## src/rtl/date_set_controller.sv

```systemverilog
// Date-setting front end: steps through date fields on key_mode and issues one-hot increment pulses on key_up.
// Optional auto-repeat on a held key_up is enabled by defining DATE_SET_AUTO_REPEAT_EN.
module date_set_controller #(
    parameter int REPEAT_DELAY  = 24,
    parameter int REPEAT_PERIOD = 8,
    parameter int TIMEOUT_TICKS = 10
) (
    input  logic       clock,
    input  logic       reset,
    input  logic       tick_in,
    input  logic       key_mode,
    input  logic       key_up,
    output logic       clock_carry,
    output logic [5:0] up,
    output logic [1:0] set,
    output logic [2:0] field,
    output logic       setting
);
    localparam int TW = $clog2(TIMEOUT_TICKS + 1);

    typedef enum logic [2:0] {
        RUN     = 3'd0,
        S_DAY   = 3'd1,
        S_MONTH = 3'd2,
        S_Y0    = 3'd3,
        S_Y1    = 3'd4,
        S_Y2    = 3'd5,
        S_Y3    = 3'd6
    } state_t;

    state_t        state, state_nxt;
    logic          mode_q, up_q;
    logic          mode_edge, up_edge;
    logic [TW-1:0] tcnt;
    logic [5:0]    field_bit;
    logic          rpt_fire;

    assign mode_edge = key_mode && !mode_q;
    assign up_edge   = key_up && !up_q;
    assign field_bit = (state == RUN) ? 6'd0 : (6'd1 << (state - 3'd1));

    // Mode edge outranks both the timeout and any pending key_up edge.
    always_comb begin
        state_nxt = state;
        if (mode_edge) begin
            unique case (state)
                RUN:     state_nxt = S_DAY;
                S_DAY:   state_nxt = S_MONTH;
                S_MONTH: state_nxt = S_Y3;
                S_Y3:    state_nxt = S_Y2;
                S_Y2:    state_nxt = S_Y1;
                S_Y1:    state_nxt = S_Y0;
                default: state_nxt = RUN;
            endcase
        end else if (state != RUN && tcnt == TW'(TIMEOUT_TICKS)) begin
            state_nxt = RUN;
        end
    end

`ifdef DATE_SET_AUTO_REPEAT_EN
    localparam int RW = $clog2(REPEAT_DELAY + 1);
    logic [RW-1:0] rpt;

    assign rpt_fire = key_up && (rpt == RW'(REPEAT_DELAY));

    // rpt counts cycles since the initial pulse; after firing it reloads so the
    // next fire lands REPEAT_PERIOD cycles later. Zero means idle.
    always_ff @(posedge clock) begin
        if (reset || state_nxt != state || !key_up)
            rpt <= '0;
        else if (up_edge && state != RUN)
            rpt <= RW'(1);
        else if (rpt == RW'(REPEAT_DELAY))
            rpt <= RW'(REPEAT_DELAY - REPEAT_PERIOD + 1);
        else if (rpt != '0)
            rpt <= rpt + RW'(1);
    end
`else
    assign rpt_fire = 1'b0;
`endif

    always_ff @(posedge clock) begin
        if (reset) begin
            state  <= RUN;
            mode_q <= 1'b1;
            up_q   <= 1'b1;
            tcnt   <= '0;
            up     <= '0;
        end else begin
            state  <= state_nxt;
            mode_q <= key_mode;
            up_q   <= key_up;
            up     <= (!mode_edge && (up_edge || rpt_fire)) ? field_bit : 6'd0;
            if (state_nxt != state || mode_edge || up_edge)
                tcnt <= '0;
            else if (state != RUN && tick_in && tcnt != TW'(TIMEOUT_TICKS))
                tcnt <= tcnt + TW'(1);
        end
    end

    always_comb begin
        unique case (state)
            RUN:     set = 2'b00;
            S_DAY:   set = 2'b11;
            default: set = 2'b10;
        endcase
    end

    assign field       = state;
    assign setting     = (state != RUN);
    assign clock_carry = tick_in && (state == RUN) && !reset;

endmodule

```

## config.mk

```make
export PLATFORM = asap7
export DESIGN_NAME = date_set_controller
export DESIGN_NICKNAME = d
export VERILOG_FILES = /design/src/rtl/date_set_controller.sv
export SDC_FILE = /design/constraint.sdc
export NUM_CORES = 1
export LEC_CHECK = 0
export BUFFER_PORTS_ARGS = -buffer_cell BUFx2_ASAP7_75t_R
export CAP_MARGIN = 20
export CORE_ASPECT_RATIO = 1.5
export CORE_UTILIZATION = 23
export CORNER = WC
export DETAILED_ROUTE_END_ITERATION = 10
export SLEW_MARGIN = 15
export SYNTH_ARGS = -nofsm -noshare
export SYNTH_HDL_FRONTEND = slang
export SYNTH_SLANG_ARGS = --single-unit
```

## constraint.sdc

```tcl
# times in ps, capacitances in fF
create_clock -name clock -period 620 [get_ports clock]
set_clock_uncertainty 20 [all_clocks]
set_input_delay 0 -clock clock [delete_from_list [all_inputs] [get_ports clock]]
set_output_delay 0 -clock clock [all_outputs]
set_load 5 [all_outputs]
```

* Word-level counts from Yosys, hierarchy flattened
Index checks and enable logic that the tools add are counted.
** Storage, ports and cells
- Flip-flop bits (word level) :: 15
- Output and inout port bits :: 13
** Cells by class
- Add/sub/neg operators :: 2
- Eq/ne operators :: 8
- Shifts and indexed selects :: 1
- Muxes and demuxes :: 4
- Bitwise operators :: 1
- Reduce and logical (&&, ||, !) cells :: 18
** Operators by type and width (number)
- one-hot mux 3 bit (6 select lines) :: 1
- == test 3 bit (second input constant) :: 3
- logical AND 1 bit :: 8
- 2-to-1 mux 3 bit :: 2
- << shifter 1 x 3 -> 6 bit (first input constant) :: 1
- adder 4 x 1 -> 4 bit (second input constant) :: 1
- == test 4 bit (second input constant) :: 1
- zero test 1 bit :: 4
- != test 4 bit (second input constant) :: 1
- one-hot mux 2 bit (2 select lines) :: 1
- == test 3 x 1 -> 1 bit (second input constant) :: 1
- == test 3 x 2 -> 1 bit (second input constant) :: 1
- zero test 3 bit :: 1
- != test 3 bit :: 1
- nonzero test 3 bit :: 1
- OR reduction 3 bit :: 1
- subtractor 3 x 1 -> 3 bit (second input constant) :: 1
- logical OR 1 bit :: 2
- OR reduction 2 bit :: 1
- inverter 1 bit :: 1

* Depth between registers and ports, before layout
Gate-level depths: netlist of run 1.
- Depth after elaboration :: 8
- Depth in mapped cells :: 6
- Gate-level depth less buffers :: 4

* Least setup slack after synthesis of run 1
OpenSTA, ideal clock, no wires.
- Path type :: flip-flop to flip-flop
- Start point :: reg state[0] (netlist: field[0])
- End point :: reg up[0]
- Setup time :: 28.5 ps
- Arrival :: 310.6 ps
- Setup slack :: 260.8 ps
- Cell stages (with the launch flop) :: 4
- Path buffers :: 0
- Period minus slack after synthesis :: 359.2 ps
- Cell sequence :: DFFHQNx1 > INVx1 > AND3x1 > AND2x2
** Between the ends
- Cells in the longest elaborated chain, start to end :: 2
** Ends and longest elaborated chain
- start: declaration :: RTL line 31 : state_t state, state_nxt;
- start signal: assignment :: RTL line 90 : state <= state_nxt;
- subtractor 3 x 1 -> 3 bit / zero test 3 bit (equally long branches) :: RTL line 40 : assign field_bit = (state == RUN) ? 6'd0 : (6'd1 << (state - 3'd1));
- << shifter 1 x 3 -> 6 bit / OR reduction 3 bit (equally long branches)
- end signal: assignment :: RTL line 93 : up <= (!mode_edge && (up_edge || rpt_fire)) ? field_bit : 6'd0;
- end: declaration :: RTL line 14 : output logic [5:0] up,
Parallel ways exist; a longest one is shown, timed or not.
A chain may end at the register's enable or synchronous reset.

* Final worst setup path of run 1
- Start point :: reg state[2] (netlist: field[2])
- End point :: reg tcnt[3]
** Between the ends
- Cells in the longest elaborated chain, start to end :: 8
** Ends and longest elaborated chain
- branches (longest 8 deep; another with one-hot mux 3 bit (6 select lines))
- end signal: assignment :: RTL line 97 : tcnt <= tcnt + TW'(1);
- end: declaration :: RTL line 34 : logic [TW-1:0] tcnt;
Parallel ways; which one is timed is not known.

==> results.cfg, run 1 <==
[run_status]
status = complete, no violations

[placement]
place.gp.congestion = 0.499
place.detailed.hpwl_um = 129
place_inst = 149
dpl_worst_slack_ps = 254
port_buffers = 17

[finish]
diodes = 0
fill_cells = 214
final_core_util_pct = 31.9
multiInputGateArea_um2 = 4.48
finalNonFillerCells = 160
ff_latch_area_um2 = 4.37
syn_to_final_growth_pct = 35.2
nets = 108
drive_above_1_share_pct = 44.1

[sta]
slew_headroom_pct = 69.5
fin_crit_sh_pct = 59.8
max_freq_mhz = 2700
tightestPinTransition_ps = 97.6
setup_violations = 0
fin_crit_ps = 371
tns_ps = 0
worst_slack_ps = 249
hold_violations = 0
rsz0062_at_grt = no
slew_viol_final = 0

[synth]
ys_types = 20
yosys.area.top_type_share_pct = 44.7
syn_area_um2 = 9.78
synthSimpleGateAreaFrac_pct = 33.1
postSynthCellCount = 77
synth_compound_area_share_pct = 9.24
synth_comb_area_leader = simple AND/OR/NAND/NOR gates
synth_area_leader_cell = DFFHQNx1
ys.warnings.count = 1
ys_ff_latch = 15
ys_seq_area_share_pct = 44.7
synthTopCellsByArea = DFFHQNx1, AND3x1, INVx1, AND4x1, NAND2x1
syn-num-nets = 82
synth_xor_area_share_pct = 3.43
syn_avg_cell_area_um2 = 0.127
synthAdderAreaFrac_pct = 0

[clock_network]
cts.path.max_buffers = 2
htree_num_levels = 1
cts_tree = built
cts_buffers = 3
cts_sinks = 15
clkTransAtPathRegs_ps = 40
cts-root-buf = BUFx2
insertion_delay_ps = 62
cts_resized = 0

[floorplan]
core-area_um2 = 41.4
die_h_um = 9.99
dieArea_um2 = 73.2
ios = 18
die_w_um = 7.33
rows = 29
start_util_pct = 23.6

[detailed_routing]
routed-via-count = 699
m2Wirelength_um = 60
drt_iter0_drc = 38
viasPerCell = 4.37
final_antenna_net_count = 0
wl_um = 160
post-route-drc-count = 0
m4_length_um = 20
wl_m3_um = 71
highest_layer = M5
route.detailed.wl_per_inst_um = 1.00
drt_pass1_iterations = 2

[flow_run]
max-cap-violations = 0

[power_and_ir_drop]
ir_worst_vdd_uv = 1290
leakagePower_nw = 162
p_per_area_nw_per_um2 = 3020
power.total_uw = 40.0

[setup_path]
arrival_ps = 394
crit_start = field[2]
worstSetupPathType = reg2reg
ff2ff_setup_slack_ps = 249
cp.required_ps = 644
r2r_cells = 4
worst-path-max-fanout = 8
cp-start-kind = flip-flop
cp-end-kind = flip-flop
r2r-start = field[2]

[global_routing]
grt_max_degree = 10
gr-total-overflow = 0
grt_pass1_vias = 710
grt_pass1_wl_um = 287
grtUsageTotal_pct = 3.10

[worst_hold_path]
min_delay_path_depth = 4
min_from = reset
hp-class = in2reg
cells in the mapped netlist (all sizes together):
cell and instances:
AND2 4, AND3 12, AND4 5, AO21 1, AOI211 1, BUF 3
DFFHQN 15, INV 14, NAND2 5, OA21 4, OA211 2, OR2 2
OR3 3, OR4 3, OR5 1, XOR2 2
layout make-up:
class | instances | area share [%]
Sequential cell | 15 | 33.1
Tap cell | 58 | 12.8
Clock buffer | 4 | 2.21
Inverter | 14 | 4.85
Timing Repair Buffer | 24 | 13.2
Multi-Input combinational cell | 45 | 33.8
logic make-up after synthesis:
kind of cell / after synthesis
xor+xnor: 2
simple gates: 35
flops: 15
compound gates: 8
buf+inv: 17
where the power goes:
group          internal (mW)  switching (mW)  total (mW)
clock network        0.00510         0.00689      0.0120
registers             0.0227        0.000343      0.0231
logic                0.00214         0.00260     0.00487
state kept, by name (all words and copies together) (netlist names):
register  cells
mode_q        1
up            6
tcnt          4
field         3
up_q          1
final timing paths:
kind,end
worst max-delay path,tcnt[3]
worst min-delay path,mode_q
worst min register to register,tcnt[2]
worst max register to register,tcnt[3]
worst max-delay path: stages (launching register included):
cell	delay, ps
DFFHQNx1	121
AND3x2	78
OR5x1	53
XOR2x1	36
AND3x2	43
metal layers:
| layer | GRT usage (%) | vias up |
|---|---|---|
| M7 | 0 | - |
| M6 | 0 | 0 |
| M5 | 2.04 | 0 |
| M4 | 1.60 | 7 |
| M3 | 5.39 | 34 |
| M2 | 6.36 | 352 |
| M1 | - | 306 |
cells in the final DEF (no fill, tap or decap):
cell type | netlist | layout
INVx1 | 12 | 12
NAND2x1 | 5 | 5
AND4x1 | 5 | 5
AO21x1 | 1 | 1
AND3x2 | 2 | 2
OR4x1 | 3 | 3
XOR2x2 | 1 | 1
OR5x1 | 1 | 1
BUFx2 | 2 | 28
XOR2x1 | 1 | 1
DFFHQNx1 | 15 | 15
OA21x2 | 4 | 4
AOI211x1 | 1 | 1
OR3x1 | 3 | 3
INVx2 | 2 | 2
AND2x2 | 4 | 4
OR2x2 | 2 | 2
OA211x2 | 2 | 2
AND3x1 | 10 | 10
per-stage QoR:
step | hold slack, ps | cell area, µm²
after detailed placement | 25.6 | 12.4
after CTS | 3.35 | 13.2
final | 4.33 | 13.2
after global placement | 25.0 | 12.4
after global routing | 2.36 | 13.2
after floorplan | -3.64 | 9.78
timing repair:
item / 4_1_cts / 5_1_grt
hold buffers: 7 / 0
endpoints found under the hold margin: 12 / 0
setup buffers: 0 / 0
(Power assumes the default switching activity.)
==> run 2, diff against run 1 <==
clock period = 380 ps   (was 620 ps; I/O delays follow)
==> results.cfg, run 2 (synthesized netlist as in run 1, its figures left out) <==
[floorplan]
ios = 18
rows = 29
dieArea_um2 = 73.2
die_h_um = 9.99
start_util_pct = 23.6
core-area_um2 = 41.4
die_w_um = 7.33

[finish]
fill_cells = 210
final_cell_mix = BUFx2, DFFHQNx1, INVx1
syn_to_final_growth_pct = 38.3
final_core_util_pct = 32.7
fin_area_um2 = 13.5
largest_reg_flops = 6
nets = 112
drive_above_1_share_pct = 47.2
diodes = 0
mostFrequentLayoutCell = BUFx2
finalNonFillerCells = 164
regMostFlops = up

[detailed_routing]
post-route-drc-count = 0
routed-via-count = 720
drt_pass1_iterations = 2
route.detailed.wl_per_inst_um = 1.08
wl_um = 177
final_antenna_net_count = 0
viasPerCell = 4.39
drt_iter0_drc = 35

[placement]
dpl_cell_area_um2 = 12.7
place.detailed.hpwl_um = 138
dpl_worst_slack_ps = 52.8
port_buffers = 17
place.gp.congestion = 0.494
place_inst = 153

[worst_hold_path]
min_from = key_up
min_delay_path_depth = 5
hp-class = in2reg
min_to = tcnt[2]

[sta]
worst_slack_ps = 39.7
tns_ps = 0
fin_crit_sh_pct = 89.6
setup_violations = 0
holdWs_ps = 2.85
fin_crit_ps = 340
tightestPinTransition_ps = 70.9
rsz0062_at_grt = no
slew_viol_final = 0
max_freq_mhz = 2940
slew_headroom_pct = 77.9
hold_violations = 0

[power_and_ir_drop]
power.total_uw = 65.3
p_sw_uw = 16.1
swShare_pct = 24.6
internal_power_uw = 49.1
combPwrFrac_pct = 13.0
ir_worst_vdd_uv = 1720
leakagePower_nw = 169
p_per_area_nw_per_um2 = 4830
p_clk_share_pct = 29.7
p_seq_share_pct = 57.3

[global_routing]
gr-total-overflow = 0
grtUsageTotal_pct = 3.32
grt_pass1_wl_um = 305
grt_max_degree = 9
grt_pass1_vias = 751

[setup_path]
r2r_end = tcnt[3]
worstSetupPathType = reg2out
crit_family = buffers and inverters
cp.required_ps = 360
critPathBufInv = 3
worst-path-max-fanout = 7
crit_slowest_cell = DFFHQNx1
cpMostUsedCell = BUFx2
cp-start-kind = flip-flop
slowest_delay_ps = 86
r2r-start = field[1]
arrival_ps = 320
ff2ff_setup_slack_ps = 49
r2r_cells = 4
cp-end-kind = output pin
path_cells = BUFx2 -> INVx2 -> AND3x1 -> BUFx2

[clock_network]
cts_setup_buffers = 0
htree_num_levels = 1
cts_sinks = 15
cts-root-buf = BUFx2
insertion_delay_ps = 62
cts.path.max_buffers = 2
clkTransAtPathRegs_ps = 41
cts_buffers = 3
cts_tree = built

[flow_run]
max-cap-violations = 0

[run_status]
status = complete, no violations
run 2: cell count changes in the layout (fill, tap and decap cells not counted), sizes merged:
cell / before / now
BUF: 28 / 32
run 2: power by group through the flow:
stage | Combinational [mW] | Sequential (mW) | Clock [mW]
2_1_floorplan | 0.00517 | 0.0391 | 0
3_3_place_gp | 0.00747 | 0.0390 | 0
3_5_place_dp | 0.00753 | 0.0390 | 0
4_1_cts | 0.00847 | 0.0374 | 0.0198
5_1_grt | 0.00886 | 0.0375 | 0.0213
6_report | 0.00847 | 0.0375 | 0.0194
run 2: per-layer routing:
| metal | GRT usage [%] | up-vias | wire length [µm] |
|---|---|---|---|
| M1 | - | 314 | - |
| M2 | 6.47 | 365 | 65 |
| M3 | 6.32 | 34 | 86 |
| M4 | 1.48 | 7 | 17 |
| M5 | 2.04 | 0 | 8 |
| M6 | 0 | 0 | 0 |
| M7 | 0 | - | 0 |
run 2: what timing repair did:
action	4_1_cts	5_1_grt
endpoints found under the hold margin	12	0
hold buffers	7	0
endpoints found under the setup margin	0	1
gates resized for setup	0	1
run 2: worst reg2reg max path: stages, from the launching register on:
cell and delay (ps):
DFFHQNx1 88, AND3x2 49, OR5x1 90, XOR2x1 22
AND3x2 44
run 2: worst max-delay path by stage:
stage / startpoint / end / slack, ps / depth (start not counted)
after global placement: field[1] / tcnt[3] / 59 / 4
after CTS: field[0] / set[0] / 16 / 4
after global routing: field[0] / set[0] / 23 / 4
after detailed placement: field[1] / tcnt[3] / 53 / 4
after floorplan: field[0] / up[0] / 21 / 3
final: field[0] / set[0] / 40 / 4
run 2: layout make-up:
type,count,area (µm²),share of cell area [%]
flip-flops and latches,15,4.37,32.3
multi-input cells,45,4.48,33.1
repair buffers,28,2.04,15.1
well taps,58,1.69,12.5
clock buffers,4,0.292,2.16
inverters,14,0.656,4.85
